This run uses the IHP SG13G2 PDK with a modified .lib file. The gates' delay, capacitance and power values were changed, so the results differ from those of the original IHP SG13G2. The other PDK files (.lef, .gds, wire RC) are unchanged.

===== src/rtl/mem_wait_responder_if.sv =====
// Bus between a processor and the wait-state memory responder.
// Handshake: the master raises memread and/or memwrite with dataadr and
// writedata for one or more cycles. The responder samples them only while
// idle. Once it accepts a request, the inputs are ignored until the
// response completes. ready is a single-cycle strobe that ends the access.
// readdata and err are meaningful only in that ready cycle.
interface mem_wait_responder_if;
    logic        memread;
    logic        memwrite;
    logic [31:0] dataadr;
    logic [31:0] writedata;
    logic [31:0] readdata;
    logic        ready;
    logic        err;
    logic        done;
    logic [15:0] wrcount;

    modport master (
        output memread, memwrite, dataadr, writedata,
        input  readdata, ready, err, done, wrcount
    );

    modport slave (
        input  memread, memwrite, dataadr, writedata,
        output readdata, ready, err, done, wrcount
    );
endinterface


===== src/rtl/mem_wait_responder.sv =====
// Word-addressed memory responder with a fixed number of wait states per
// access. It flags misaligned, out-of-range and ambiguous requests. It keeps
// a saturating count of committed writes and a sticky completion flag that
// is set by one magic write.
module mem_wait_responder #(
    parameter int unsigned MEMWORDS    = 64,
    parameter int unsigned WAIT_STATES = 2,
    parameter logic [31:0] DONE_ADR    = 32'd84,
    parameter logic [31:0] DONE_DATA   = 32'd7
) (
    input  logic                  clk,
    input  logic                  reset,
    mem_wait_responder_if.slave   bus,
    output logic [1:0]            dbg_state_o
);
    localparam int unsigned AW        = $clog2(MEMWORDS);
    localparam logic [31:0] LIMIT     = 32'(4 * MEMWORDS);
    localparam logic [3:0]  WAIT_INIT = 4'(WAIT_STATES);

    typedef enum logic [1:0] {
        IDLE = 2'd0,
        WAIT = 2'd1,
        RESP = 2'd2
    } state_t;

    state_t         state_q, state_d;
    logic [3:0]     cnt_q, cnt_d;
    logic [31:0]    adr_q, adr_d;
    logic [31:0]    wdata_q, wdata_d;
    logic           wr_q, wr_d;
    logic           err_q, err_d;
    logic           done_q;
    logic [15:0]    wrcount_q;
    logic [31:0]    mem_q [MEMWORDS];

    logic           req;
    logic           req_err;
    logic           commit;
    logic [AW-1:0]  idx;

    assign req     = bus.memread | bus.memwrite;
    // Errors are decided from the request as it is accepted, then held.
    assign req_err = (bus.dataadr[1:0] != 2'b00) || (bus.dataadr >= LIMIT) ||
                     (bus.memread && bus.memwrite);
    assign idx     = adr_q[AW+1:2];
    // A write commits at the edge that ends RESP, and only if it was legal.
    assign commit  = (state_q == RESP) && wr_q && !err_q;

    // State, wait counter and latched request registers.
    always_ff @(posedge clk or posedge reset) begin
        if (reset) begin
            state_q <= IDLE;
            cnt_q   <= 4'd0;
            adr_q   <= 32'd0;
            wdata_q <= 32'd0;
            wr_q    <= 1'b0;
            err_q   <= 1'b0;
        end else begin
            state_q <= state_d;
            cnt_q   <= cnt_d;
            adr_q   <= adr_d;
            wdata_q <= wdata_d;
            wr_q    <= wr_d;
            err_q   <= err_d;
        end
    end

    // Next state: accept only in IDLE, count down the wait states, then respond once.
    always_comb begin
        state_d = state_q;
        cnt_d   = cnt_q;
        adr_d   = adr_q;
        wdata_d = wdata_q;
        wr_d    = wr_q;
        err_d   = err_q;
        case (state_q)
            IDLE: begin
                if (req) begin
                    adr_d   = bus.dataadr;
                    wdata_d = bus.writedata;
                    wr_d    = bus.memwrite;
                    err_d   = req_err;
                    if (WAIT_STATES == 0) begin
                        state_d = RESP;
                        cnt_d   = 4'd0;
                    end else begin
                        state_d = WAIT;
                        cnt_d   = WAIT_INIT;
                    end
                end
            end
            WAIT: begin
                if (cnt_q == 4'd1) begin
                    state_d = RESP;
                    cnt_d   = 4'd0;
                end else begin
                    cnt_d = cnt_q - 4'd1;
                end
            end
            RESP: begin
                state_d = IDLE;
            end
            default: begin
                state_d = IDLE;
                cnt_d   = 4'd0;
            end
        endcase
    end

    // Completion flag and saturating write counter track committed writes.
    always_ff @(posedge clk or posedge reset) begin
        if (reset) begin
            done_q    <= 1'b0;
            wrcount_q <= 16'd0;
        end else if (commit) begin
            if (wrcount_q != 16'hFFFF) begin
                wrcount_q <= wrcount_q + 16'd1;
            end
            if ((adr_q == DONE_ADR) && (wdata_q == DONE_DATA)) begin
                done_q <= 1'b1;
            end
        end
    end

    // Memory array keeps its contents through reset; an aborted access never reaches RESP.
    always_ff @(posedge clk) begin
        if (commit) begin
            mem_q[idx] <= wdata_q;
        end
    end

    // Response outputs: ready/err only in RESP, read data only for a legal read.
    always_comb begin
        bus.ready    = (state_q == RESP);
        bus.err      = (state_q == RESP) && err_q;
        bus.readdata = 32'd0;
        if ((state_q == RESP) && !wr_q && !err_q) begin
            bus.readdata = mem_q[idx];
        end
    end

    assign bus.done    = done_q;
    assign bus.wrcount = wrcount_q;
    assign dbg_state_o = state_q;
endmodule


===== src/flat_wrapper.sv =====
// flat-port wrapper written by rule: the top's interface ports become plain ports
module mem_wait_responder_flat 
#(
    parameter int unsigned MEMWORDS    = 64,
    parameter int unsigned WAIT_STATES = 2,
    parameter logic [31:0] DONE_ADR    = 32'd84,
    parameter logic [31:0] DONE_DATA   = 32'd7
)
  (clk, reset, dbg_state_o, bus_memread, bus_memwrite, bus_dataadr, bus_writedata, bus_readdata, bus_ready, bus_err, bus_done, bus_wrcount);
  mem_wait_responder_if bus_i ();
  input  logic clk;
  input  logic reset;
  output logic [1:0] dbg_state_o;
  input wire logic [$bits(bus_i.memread)-1:0] bus_memread;
  input wire logic [$bits(bus_i.memwrite)-1:0] bus_memwrite;
  input wire logic [$bits(bus_i.dataadr)-1:0] bus_dataadr;
  input wire logic [$bits(bus_i.writedata)-1:0] bus_writedata;
  output wire logic [$bits(bus_i.readdata)-1:0] bus_readdata;
  output wire logic [$bits(bus_i.ready)-1:0] bus_ready;
  output wire logic [$bits(bus_i.err)-1:0] bus_err;
  output wire logic [$bits(bus_i.done)-1:0] bus_done;
  output wire logic [$bits(bus_i.wrcount)-1:0] bus_wrcount;
  assign bus_i.memread = bus_memread;
  assign bus_i.memwrite = bus_memwrite;
  assign bus_i.dataadr = bus_dataadr;
  assign bus_i.writedata = bus_writedata;
  assign bus_readdata = bus_i.readdata;
  assign bus_ready = bus_i.ready;
  assign bus_err = bus_i.err;
  assign bus_done = bus_i.done;
  assign bus_wrcount = bus_i.wrcount;
  mem_wait_responder #(.MEMWORDS(MEMWORDS), .WAIT_STATES(WAIT_STATES), .DONE_ADR(DONE_ADR), .DONE_DATA(DONE_DATA)) u_core (.clk(clk), .reset(reset), .bus(bus_i), .dbg_state_o(dbg_state_o));
endmodule

===== config.mk =====
export PLATFORM = ihp-sg13g2
export DESIGN_NAME = mem_wait_responder_flat
export DESIGN_NICKNAME = d
export VERILOG_FILES = /design/src/rtl/mem_wait_responder_if.sv /design/src/rtl/mem_wait_responder.sv /design/src/flat_wrapper.sv
export SDC_FILE = /design/constraint.sdc
export NUM_CORES = 2
export LEC_CHECK = 0
export ABC_AREA = 1
export BUFFER_PORTS_ARGS = -buffer_cell sg13g2_buf_4
export CAP_MARGIN = 20
export CORE_UTILIZATION = 61
export CTS_CLUSTER_SIZE = 7
export DETAILED_ROUTE_END_ITERATION = 12
export GPL_TIMING_DRIVEN = 1
export LIB_FILES = /design/modified/sg13g2_stdcell_typ_1p20V_25C.lib
export PLACE_DENSITY = 0.86
export SYNTH_ARGS = -nofsm -noshare
export SYNTH_HDL_FRONTEND = slang
export SYNTH_SLANG_ARGS = --single-unit
export TNS_END_PERCENT = 5

===== constraint.sdc =====
create_clock -name clk -period 1.3 [get_ports clk]
set_input_delay 0 -clock clk [delete_from_list [all_inputs] [get_ports clk]]
set_output_delay 0 -clock clk [all_outputs]
set_load 0.005 [all_outputs]

===== ihp-sg13g2_excerpts/config.mk =====
# Some lines of ihp-sg13g2/config.mk
# A value set with ?= is a default, which the design's own settings replace.
export DONT_USE_CELLS += \
sg13g2_lgcp_1 \
sg13g2_sighold \
sg13g2_slgcp_1 \
sg13g2_dfrbp_2
export MIN_ROUTING_LAYER    ?= Metal2
export MAX_ROUTING_LAYER    ?= Metal5

===== ihp-sg13g2_excerpts/tech.lef =====
# Some lines of ihp-sg13g2/lef/sg13g2_tech.lef
LAYER Metal2
  TYPE ROUTING ;
  DIRECTION VERTICAL ;
  PITCH 0.48 ;
  WIDTH 0.20 ;
END Metal2
LAYER Metal3
  TYPE ROUTING ;
  DIRECTION HORIZONTAL ;
  PITCH 0.42 ;
  WIDTH 0.20 ;
END Metal3
LAYER Metal4
  TYPE ROUTING ;
  DIRECTION VERTICAL ;
  PITCH 0.48 ;
  WIDTH 0.20 ;
END Metal4
LAYER Metal5
  TYPE ROUTING ;
  DIRECTION HORIZONTAL ;
  PITCH 0.42 ;
  WIDTH 0.20 ;
END Metal5
# Some lines of ihp-sg13g2/lef/sg13g2_stdcell.lef
SITE CoreSite
  CLASS CORE ;
  SIZE 0.48 BY 3.78 ;
END CoreSite

===== ihp-sg13g2_excerpts/setRC.tcl =====
# Some lines of ihp-sg13g2/setRC.tcl
# Resistance in kohm and capacitance in pF, per um of wire. Final timing uses extracted values instead.
set_layer_rc -layer Metal2 -resistance 2.53519E-03 -capacitance 1.69121E-04
set_layer_rc -layer Metal3 -resistance 1.54329E-03 -capacitance 1.82832E-04
set_layer_rc -layer Metal4 -resistance 6.31424E-04 -capacitance 1.66454E-04
set_layer_rc -layer Metal5 -resistance 6.84051E-04 -capacitance 8.57431E-05
set_wire_rc -signal -resistance 2.07259E-03 -capacitance 1.73072E-04
set_wire_rc -clock -resistance 2.48603E-03 -capacitance 1.44812E-04

===== ihp-sg13g2_excerpts/modified/cells.lib =====
/* Modified .lib (not the original IHP SG13G2 values) */
/* An excerpt, not the whole library; the values are the modified ones that the flow read. Cells:
   for some kinds of gate, the type with the most total area after synthesis. Some cells of the
   worst setup path after synthesis are included. Delay tables are given for some arcs of that path,
   cut to the rows and columns near its slews and loads. Further tables are examples, with their
   first few index points only. Other cells, attributes and tables are omitted. */
/* /design/modified/sg13g2_stdcell_typ_1p20V_25C.lib (modified) */
library (sg13g2_stdcell_typ_1p20V_25C) {
  delay_model : table_lookup;
  capacitive_load_unit (1,pf);
  leakage_power_unit : "1pW";
  time_unit : "1ns";
  voltage_unit : "1V";
  nom_voltage : 1.2;
  power_lut_template (POWER_7x7ds1) {
    variable_1 : input_transition_time;
    variable_2 : total_output_net_capacitance;
  }
  lu_table_template (TIMING_DELAY_7x7ds1) {
    variable_1 : input_net_transition;
    variable_2 : total_output_net_capacitance;
  }
  power_lut_template (passive_POWER_7x1ds1) {
    variable_1 : input_transition_time;
  }
  cell (sg13g2_a22oi_1) {
    area : 10.8486;
    cell_leakage_power : 165.249;
    pin (Y) {
      direction : "output";
      function : "!((A1*A2)+(B1*B2))";
      timing () {
        related_pin : "A1";
        timing_sense : negative_unate;
        timing_type : combinational;
        cell_rise (TIMING_DELAY_7x7ds1) {
          index_1 ("0.0186, 0.0966, 0.174");
          index_2 ("0.001, 0.0234");
          values ( \
            "0.0551568, 0.189261", \
            "0.0836686, 0.223233", \
            "0.100624, 0.251511" \
          );
        }
      }
    }
    pin (A1) {
      direction : "input";
      capacitance : 0.00276221;
    }
    pin (A2) {
      direction : "input";
      capacitance : 0.00275516;
    }
    pin (B1) {
      direction : "input";
      capacitance : 0.0027037;
    }
    pin (B2) {
      direction : "input";
      capacitance : 0.0026837;
    }
  }
  cell (sg13g2_and2_1) {
    area : 9.072;
    cell_leakage_power : 169.26;
    pin (X) {
      direction : "output";
      function : "(A*B)";
      timing () {
        related_pin : "A";
        timing_sense : positive_unate;
        timing_type : combinational;
        cell_rise (TIMING_DELAY_7x7ds1) {
          index_1 ("0.0186, 0.0966, 0.174");
          index_2 ("0.001, 0.0234, 0.039");
          values ( \
            "0.0649715, 0.13238, 0.175209", \
            "0.0965175, 0.16488, 0.207635", \
            "0.117219, 0.186391, 0.229367" \
          );
        }
      }
    }
    pin (A) {
      direction : "input";
      capacitance : 0.00188149;
    }
    pin (B) {
      direction : "input";
      capacitance : 0.00187673;
    }
  }
  cell (sg13g2_buf_4) {
    area : 14.5152;
    cell_leakage_power : 310.366;
    pin (X) {
      direction : "output";
      function : "A";
      timing () {
        related_pin : "A";
        timing_sense : positive_unate;
        timing_type : combinational;
        cell_fall (TIMING_DELAY_7x7ds1) {
          index_1 ("0.0186, 0.0966, 0.174");
          index_2 ("0.001, 0.0936");
          values ( \
            "0.0393401, 0.079787", \
            "0.0629024, 0.103985", \
            "0.0784507, 0.120847" \
          );
        }
      }
    }
    pin (A) {
      direction : "input";
      capacitance : 0.003443;
    }
  }
  cell (sg13g2_dfrbpq_1) {
    area : 48.9888;
    cell_leakage_power : 561.568;
    pin (Q) {
      direction : "output";
      function : "IQ";
      timing () {
        related_pin : "CLK";
        timing_sense : non_unate;
        timing_type : rising_edge;
        cell_rise (TIMING_DELAY_7x7ds1) {
          index_1 ("0.0186, 0.0966");
          index_2 ("0.001, 0.0234");
          values ( \
            "0.114108, 0.161736", \
            "0.141535, 0.189582" \
          );
        }
      }
    }
    pin (CLK) {
      direction : "input";
      capacitance : 0.00246502;
      internal_power () {
        rise_power (passive_POWER_7x1ds1) {
          index_1 ("0.0186, 0.0966");
          values ( \
            "0.00938978, 0.00906142" \
          );
        }
      }
    }
    pin (D) {
      direction : "input";
      capacitance : 0.00126346;
    }
    pin (RESET_B) {
      direction : "input";
      capacitance : 0.00452713;
    }
    ff (IQ,IQN) {
      clear : "RESET_B'";
      clocked_on : "CLK";
      next_state : "D";
    }
  }
  cell (sg13g2_inv_1) {
    area : 5.4432;
    cell_leakage_power : 89.4645;
    pin (Y) {
      direction : "output";
      function : "!(A)";
      timing () {
        related_pin : "A";
        timing_sense : negative_unate;
        timing_type : combinational;
        cell_fall (TIMING_DELAY_7x7ds1) {
          index_1 ("0.0186, 0.0966");
          index_2 ("0.001, 0.0234");
          values ( \
            "0.0115326, 0.041846", \
            "0.0230168, 0.068353" \
          );
        }
      }
    }
    pin (A) {
      direction : "input";
      capacitance : 0.00197854;
    }
  }
  cell (sg13g2_mux2_1) {
    area : 18.144;
    cell_leakage_power : 179.827;
    pin (X) {
      direction : "output";
      function : "(!S*A0)+(S*A1)";
      timing () {
        related_pin : "A0";
        timing_sense : positive_unate;
        timing_type : combinational;
        cell_rise (TIMING_DELAY_7x7ds1) {
          index_1 ("0.0186, 0.0966");
          index_2 ("0.001, 0.0234, 0.039");
          values ( \
            "0.0699862, 0.132546, 0.171869", \
            "0.101446, 0.1643, 0.203709" \
          );
        }
      }
    }
    pin (A0) {
      direction : "input";
      capacitance : 0.00258591;
    }
    pin (A1) {
      direction : "input";
      capacitance : 0.00268269;
    }
    pin (S) {
      direction : "input";
      capacitance : 0.00469679;
    }
  }
  cell (sg13g2_nand2_1) {
    area : 7.2576;
    cell_leakage_power : 69.0588;
    pin (Y) {
      direction : "output";
      function : "!(A*B)";
      internal_power () {
        related_pin : "B";
        rise_power (POWER_7x7ds1) {
          index_1 ("0.0186, 0.0966, 0.174");
          index_2 ("0.001, 0.0234");
          values ( \
            "0.00153452, 0.00165058", \
            "0.00141451, 0.0015435", \
            "0.00150603, 0.00149498" \
          );
        }
      }
    }
    pin (A) {
      direction : "input";
      capacitance : 0.00225103;
    }
    pin (B) {
      direction : "input";
      capacitance : 0.00232293;
    }
  }
  cell (sg13g2_nand2_2) {
    area : 10.8864;
    pin (Y) {
      direction : "output";
      function : "!(A*B)";
      timing () {
        related_pin : "A";
        timing_sense : negative_unate;
        timing_type : combinational;
        cell_fall (TIMING_DELAY_7x7ds1) {
          index_1 ("0.0186, 0.0966");
          index_2 ("0.001, 0.0468");
          values ( \
            "0.0163778, 0.0758073", \
            "0.0287119, 0.100232" \
          );
        }
      }
    }
    pin (A) {
      direction : "input";
      capacitance : 0.00436146;
    }
    pin (B) {
      direction : "input";
      capacitance : 0.00445624;
    }
  }
  cell (sg13g2_nor2b_1) {
    area : 9.072;
    cell_leakage_power : 143.284;
    pin (Y) {
      direction : "output";
      function : "!(A+!B_N)";
    }
    pin (A) {
      direction : "input";
      capacitance : 0.00236802;
    }
    pin (B_N) {
      direction : "input";
      capacitance : 0.0018354;
    }
  }
  cell (sg13g2_nor2b_2) {
    area : 12.7008;
    pin (Y) {
      direction : "output";
      function : "!(A+!B_N)";
      timing () {
        related_pin : "A";
        timing_sense : negative_unate;
        timing_type : combinational;
        cell_rise (TIMING_DELAY_7x7ds1) {
          index_1 ("0.0186, 0.0966, 0.174");
          index_2 ("0.001, 0.0468, 0.078");
          values ( \
            "0.0190476, 0.103489, 0.159397", \
            "0.0318093, 0.125391, 0.181385", \
            "0.038256, 0.14621, 0.203003" \
          );
        }
      }
    }
    pin (A) {
      direction : "input";
      capacitance : 0.00459404;
    }
    pin (B_N) {
      direction : "input";
      capacitance : 0.00217118;
    }
  }
  cell (sg13g2_nor3_2) {
    area : 16.3296;
    pin (Y) {
      direction : "output";
      function : "!(A+B+C)";
      timing () {
        related_pin : "A";
        timing_sense : negative_unate;
        timing_type : combinational;
        cell_rise (TIMING_DELAY_7x7ds1) {
          index_1 ("0.0186, 0.0966, 0.174");
          index_2 ("0.001, 0.0468");
          values ( \
            "0.0432886, 0.170198", \
            "0.058832, 0.18716", \
            "0.0680605, 0.200637" \
          );
        }
      }
      timing () {
        related_pin : "C";
        timing_sense : negative_unate;
        timing_type : combinational;
        cell_rise (TIMING_DELAY_7x7ds1) {
          index_1 ("0.0186, 0.0966, 0.174");
          index_2 ("0.001, 0.0468");
          values ( \
            "0.0287047, 0.157186", \
            "0.043107, 0.17536", \
            "0.0519505, 0.194338" \
          );
        }
      }
    }
    pin (A) {
      direction : "input";
      capacitance : 0.00466535;
    }
    pin (B) {
      direction : "input";
      capacitance : 0.00465896;
    }
    pin (C) {
      direction : "input";
      capacitance : 0.0045132;
    }
  }
  cell (sg13g2_o21ai_1) {
    area : 9.072;
    cell_leakage_power : 117.775;
    pin (Y) {
      direction : "output";
      function : "!((A1+A2)*B1)";
      timing () {
        related_pin : "A1";
        timing_sense : negative_unate;
        timing_type : combinational;
        cell_rise (TIMING_DELAY_7x7ds1) {
          index_1 ("0.0186, 0.0966");
          index_2 ("0.001, 0.0234");
          values ( \
            "0.070852, 0.237045", \
            "0.101069, 0.271394" \
          );
        }
      }
      internal_power () {
        related_pin : "B1";
        rise_power (POWER_7x7ds1) {
          index_1 ("0.0186, 0.0966, 0.174");
          index_2 ("0.001, 0.0234, 0.039");
          values ( \
            "0.00112199, 0.00146223, 0.00145718", \
            "0.00102038, 0.00130586, 0.00133168", \
            "0.00111862, 0.00121003, 0.00130036" \
          );
        }
      }
    }
    pin (A1) {
      direction : "input";
      capacitance : 0.00320297;
    }
    pin (A2) {
      direction : "input";
      capacitance : 0.00317357;
    }
    pin (B1) {
      direction : "input";
      capacitance : 0.00304915;
    }
  }
  cell (sg13g2_or2_1) {
    area : 9.072;
    cell_leakage_power : 87.3202;
    pin (X) {
      direction : "output";
      function : "(A+B)";
      timing () {
        related_pin : "A";
        timing_sense : positive_unate;
        timing_type : combinational;
        cell_rise (TIMING_DELAY_7x7ds1) {
          index_1 ("0.0186, 0.0966, 0.174");
          index_2 ("0.001, 0.0234, 0.039");
          values ( \
            "0.0552394, 0.119894, 0.162459", \
            "0.0916598, 0.156827, 0.199444", \
            "0.115147, 0.181167, 0.223743" \
          );
        }
      }
    }
    pin (A) {
      direction : "input";
      capacitance : 0.00187625;
    }
    pin (B) {
      direction : "input";
      capacitance : 0.00174581;
    }
  }
  cell (sg13g2_tiehi) {
    area : 7.2576;
    cell_leakage_power : 61.5501;
    pin (L_HI) {
      direction : "output";
      function : "1";
    }
  }
  cell (sg13g2_xnor2_1) {
    area : 14.5152;
    cell_leakage_power : 132.442;
    pin (Y) {
      direction : "output";
      function : "!(A^B)";
      timing () {
        related_pin : "A";
        timing_sense : non_unate;
        timing_type : combinational;
        cell_rise (TIMING_DELAY_7x7ds1) {
          index_1 ("0.0186, 0.0966, 0.174");
          index_2 ("0.001, 0.0234");
          values ( \
            "0.0598357, 0.205057", \
            "0.0901316, 0.240441", \
            "0.108952, 0.271004" \
          );
        }
      }
    }
    pin (A) {
      direction : "input";
      capacitance : 0.00584666;
    }
    pin (B) {
      direction : "input";
      capacitance : 0.00529184;
    }
  }
}

Results with the modified .lib:
Cells and area after synthesis, for the excerpt's cell types
{"lib_cell": "dfrbpq_1", "count": 2137, "area_um2": 104689.1}
{"lib_cell": "nand2_1", "count": 2905, "area_um2": 21083.3}
{"lib_cell": "o21ai_1", "count": 2056, "area_um2": 18652.0}
{"lib_cell": "nor2b_1", "count": 650, "area_um2": 5896.8}
{"lib_cell": "a22oi_1", "count": 486, "area_um2": 5272.4}
{"lib_cell": "buf_4", "count": 247, "area_um2": 3585.3}
{"lib_cell": "inv_1", "count": 190, "area_um2": 1034.2}
{"lib_cell": "mux2_1", "count": 24, "area_um2": 435.5}
{"lib_cell": "nand2_2", "count": 22, "area_um2": 239.5}
{"lib_cell": "xnor2_1", "count": 5, "area_um2": 72.6}
{"lib_cell": "nor3_2", "count": 2, "area_um2": 32.7}
{"lib_cell": "nor2b_2", "count": 1, "area_um2": 12.7}
{"lib_cell": "and2_1", "count": 1, "area_um2": 9.1}
{"lib_cell": "or2_1", "count": 1, "area_um2": 9.1}
{"lib_cell": "tiehi", "count": 1, "area_um2": 7.3}
{"lib_cell": "types not in the excerpt (15)", "count": 1556, "area_um2": 13903.7}
{"lib_cell": "all cells", "count": 10284, "area_um2": 174935.1}

Cell delays on the worst setup path before layout
Ideal clock, no wire load.
{"block": "synth_path_start", "path_type": "register to register", "launch_clock_arrival_ns": 0.0000}
{"lib_cell": "dfrbpq_1", "pins": "CLK -> Q", "edge_in_out": "rise -> rise", "input_slew_ns": 0.0000, "output_load_pF": 0.0175, "cell_delay_ns": 0.1427, "out_arrival_ns": 0.1427}
{"lib_cell": "inv_1", "pins": "A -> Y", "edge_in_out": "rise -> fall", "input_slew_ns": 0.0589, "output_load_pF": 0.0072, "cell_delay_ns": 0.0280, "out_arrival_ns": 0.1706}
{"lib_cell": "nor3_2", "pins": "A -> Y", "edge_in_out": "fall -> rise", "input_slew_ns": 0.0207, "output_load_pF": 0.0122, "cell_delay_ns": 0.0749, "out_arrival_ns": 0.2455}
{"lib_cell": "nand4_1", "pins": "A -> Y", "edge_in_out": "rise -> fall", "input_slew_ns": 0.0702, "output_load_pF": 0.0024, "cell_delay_ns": 0.0507, "out_arrival_ns": 0.2962}
{"lib_cell": "buf_2", "pins": "A -> X", "edge_in_out": "fall -> fall", "input_slew_ns": 0.0429, "output_load_pF": 0.0120, "cell_delay_ns": 0.0549, "out_arrival_ns": 0.3511}
{"lib_cell": "nor3_2", "pins": "C -> Y", "edge_in_out": "fall -> rise", "input_slew_ns": 0.0204, "output_load_pF": 0.0071, "cell_delay_ns": 0.0462, "out_arrival_ns": 0.3974}
{"lib_cell": "nand4_1", "pins": "A -> Y", "edge_in_out": "rise -> fall", "input_slew_ns": 0.0501, "output_load_pF": 0.0083, "cell_delay_ns": 0.0750, "out_arrival_ns": 0.4724}
{"lib_cell": "nor2b_2", "pins": "A -> Y", "edge_in_out": "fall -> rise", "input_slew_ns": 0.0768, "output_load_pF": 0.0070, "cell_delay_ns": 0.0405, "out_arrival_ns": 0.5128}
{"lib_cell": "nand4_1", "pins": "A -> Y", "edge_in_out": "rise -> fall", "input_slew_ns": 0.0354, "output_load_pF": 0.0033, "cell_delay_ns": 0.0480, "out_arrival_ns": 0.5608}
{"lib_cell": "buf_4", "pins": "A -> X", "edge_in_out": "fall -> fall", "input_slew_ns": 0.0455, "output_load_pF": 0.0254, "cell_delay_ns": 0.0582, "out_arrival_ns": 0.6190}
{"lib_cell": "nand2_2", "pins": "A -> Y", "edge_in_out": "fall -> rise", "input_slew_ns": 0.0220, "output_load_pF": 0.0207, "cell_delay_ns": 0.0296, "out_arrival_ns": 0.6486}
{"lib_cell": "buf_16", "pins": "A -> X", "edge_in_out": "rise -> rise", "input_slew_ns": 0.0332, "output_load_pF": 0.0443, "cell_delay_ns": 0.0451, "out_arrival_ns": 0.6937}
{"lib_cell": "nand2_2", "pins": "A -> Y", "edge_in_out": "rise -> fall", "input_slew_ns": 0.0161, "output_load_pF": 0.0043, "cell_delay_ns": 0.0202, "out_arrival_ns": 0.7140}
{"lib_cell": "nand2_2", "pins": "A -> Y", "edge_in_out": "fall -> rise", "input_slew_ns": 0.0175, "output_load_pF": 0.0012, "cell_delay_ns": 0.0121, "out_arrival_ns": 0.7261}
{"block": "synth_path_end", "arrival_ns": 0.7261, "required_time_ns": 1.2175, "slack_ns": 0.4914}

Results with the modified .lib:
==> flow_summary.yaml <==
worst_setup_path:
  crit_arrival_ps: 1640
  endpoint_kind: "flip-flop"
  cp_max_fo: 8
  r2r_slack_ps: -210
  crit_type: "flip-flop to flip-flop"
  required_ps: 1430
  start_kind: "flip-flop"
logic_synthesis:
  synth_top_area_cell: "dfrbpq_1"
  synth_top_cell_area_share: 0.598
  synth_most_common_cell: "nand2_1"
  ys.flop_type: "dfrbpq_1"
  syn_avg_cell_area_um2: 17.0
  synth_seq_cells: 2137
  yosysUniqueCellTypes: 30
  synth_cells: 10300
  synth_common_cells: "nand2_1, dfrbpq_1, o21ai_1"
  ys_seq_area_frac: 0.598
  netlist_area_um2: 175000
  synth_warnings: 1
  ys_top_cells_by_area: "dfrbpq_1, nand2_1, o21ai_1"
detailed_routing:
  drc_errors: 0
  via_per_inst: 7.77
  wirelength_mm: 627
  dr.pass1.iters: 5
  vias: 106000
  wire_per_inst_um: 45.8
  detail-route-antenna-nets: 0
  drt_first_iter_violations: 17000
clock_tree:
  numCtsBuffers: 387
  cts_max_path_buffers: 4
  h-tree-depth: 6
  clockRootBuffer: "buf_16"
  path_clk_slew_ps: 20
  cts.sinks: 2137
  insertion_delay_ps: 280
  cts_tree: "done"
sta:
  holdWs_ps: 98.9
  max_slew_margin: 0.858
  slew_violations: 0
  fin_crit_sh: 1.16
  finalHoldViolations: 0
  fin_crit_ps: 1510
  rsz0062_at_grt: "true"
  setup_viol: 291
  fin_ws_ps: -208
  fmax_mhz: 663
  worst_pin_slew_ps: 357
  fin_setup_tns_ps: -9500
  drv_fanout: 1
  clock_skew_ps: 10.8
die:
  taps: 0
  rows: 141
  die_w_um: 571
  die_h_um: 571
  die_area_um2: 326000
  initial_core_util: 0.613
  io_pins: 121
  core_area_um2: 285000
global_route:
  grt_pass1_wl_mm: 787
  antenna_found_initial: 1
  grt_pass1_vias: 91500
  grt.overflow.total: 0
  track_usage: 0.211
  grt_start_max_net_pins: 17
power:
  leakagePower_nw: 6290
  vdd_drop_max_v: 0.0267
  internal_power_mw: 115
  switchingPower_mw: 45.8
  seqPwrFrac: 0.485
  powerDensity_nw_per_um2: 724
  combPwrFrac: 0.184
  p_clk_frac: 0.331
  switching_share: 0.284
place:
  place_ws_ps: -12.3
  dp_hpwl_mm: 351
  gp_congestion: 0.569
  io_buffers: 120
run_status:
  violations: "max-fanout violations, negative setup slack"
  run_status: "complete, but fails checks"
final_layout:
  drive_gt1_frac: 0.115
  final_net_count: 13700
  area_growth_pct: 27.0
job:
  drv_cap: 0
min_path:
  hp-class: "primary input to flip-flop"
[power by group through the flow]
stage	logic, mW	clock network [mW]	registers (mW)
2_1_floorplan	9.54	0	77.7
3_3_place_gp	21.3	0	78.2
3_5_place_dp	21.6	0	78.2
4_1_cts	24.3	50.7	77.9
5_1_grt	29.8	54.2	78.1
6_report	29.6	53.2	78.1
[metal layers]
layer,up-vias,wire length (µm),GRT usage
Metal1,41000,-,-
Metal2,49300,239000,0.496
Metal3,14700,232000,0.299
Metal4,1288,143000,0.0654
Metal5,-,13800,0.00720
[critical path, cell delays in order, from the launching register on]
cell,delay [ps]
dfrbpq_1,170
inv_1,60
nor2_1,90
nand3_1,80
buf_2,90
buf_2,80
nor2_1,70
buf_2,130
nand2_1,80
buf_2,120
buf_1,130
o21ai_1,260
[cells by family (layout without fill, tap and decap cells)]
family | count (synthesis) | count (layout) | share of synthesized area
buf+inv | 1198 | 2542 | 0.0623
compound gates | 2642 | 2642 | 0.142
mux | 24 | 24 | 0.00249
flops | 2137 | 2137 | 0.598
other cells | 1 | 2049 | 0.0000415
xor+xnor | 6 | 6 | 0.000498
simple gates | 4276 | 4276 | 0.194
[area by class of cell]
type                    instances  area (µm²)
flip-flops and latches       2137      105000
fillers                      8832       63000
multi-input cells            6948       61300
repair buffers               1949       22000
clock buffers                 401       18200
tie cells                    2048       14900
inverters                     191        1140
clock inverters                 1        18.1
diodes                          1        5.44
[per-stage QoR]
step	util	power, mW	cell area [µm²]	instances
floorplan	-	87.2	190000	12300
global placement	0.686	99.4	196000	13100
detailed placement	0.686	99.8	196000	13100
CTS	0.768	153	219000	13600
global route	0.779	162	222000	13700
finish	0.779	161	222000	13700
[sequential cells by signal, indices dropped and copies added, names as in the netlist]
name                cells
u_core.mem_q         2048
u_core.adr_q           32
u_core.wdata_q         32
u_core.bus.wrcount     16
u_core.cnt_q            4
u_core.dbg_state_o      2
u_core.bus.done         1
u_core.err_q            1
u_core.wr_q             1
[what timing repair did]
| action | CTS | global route |
|---|---|---|
| endpoints found under the hold margin | 77 | 0 |
| hold buffers | 96 | 0 |
| setup endpoints to repair | 32 | 535 |
| cloned | 0 | 0 |
| pin swaps | 140 | 229 |
| resized for setup | 620 | 390 |
| setup buffers | 27 | 57 |
[worst paths after layout]
kind | start | endpoint | depth (start not counted)
min in group asynchronous | reset | u_core.bus.wrcount[6]$_DFFE_PP0P_ | 3
min reg2reg | u_core.bus.wrcount[15]$_DFFE_PP0P_ | u_core.bus.wrcount[15]$_DFFE_PP0P_ | 2
max in group asynchronous | reset | u_core.adr_q[8]$_DFFE_PP0P_ | 6
max | u_core.dbg_state_o[1]$_DFFE_PP0P_ | u_core.mem_q[42][4]$_DFFE_PP_ | 11
min | bus_writedata[7] | u_core.wdata_q[7]$_DFFE_PP0P_ | 4
max reg2reg | u_core.dbg_state_o[1]$_DFFE_PP0P_ | u_core.mem_q[42][4]$_DFFE_PP_ | 11
[layout by cell type (no fill, tap or decap), types with 140 or more instances in the layout]
cell / n
a22oi_1: 486
nand2_2: 249
buf_16: 460
nor2_1: 144
buf_4: 275
nand4_1: 251
buf_8: 140
o21ai_1: 2056
inv_1: 162
buf_2: 270
tiehi: 2048
buf_1: 1109
nand2_1: 2678
dfrbpq_1: 2134
nor2b_1: 645
(Power assumes the default switching activity.)
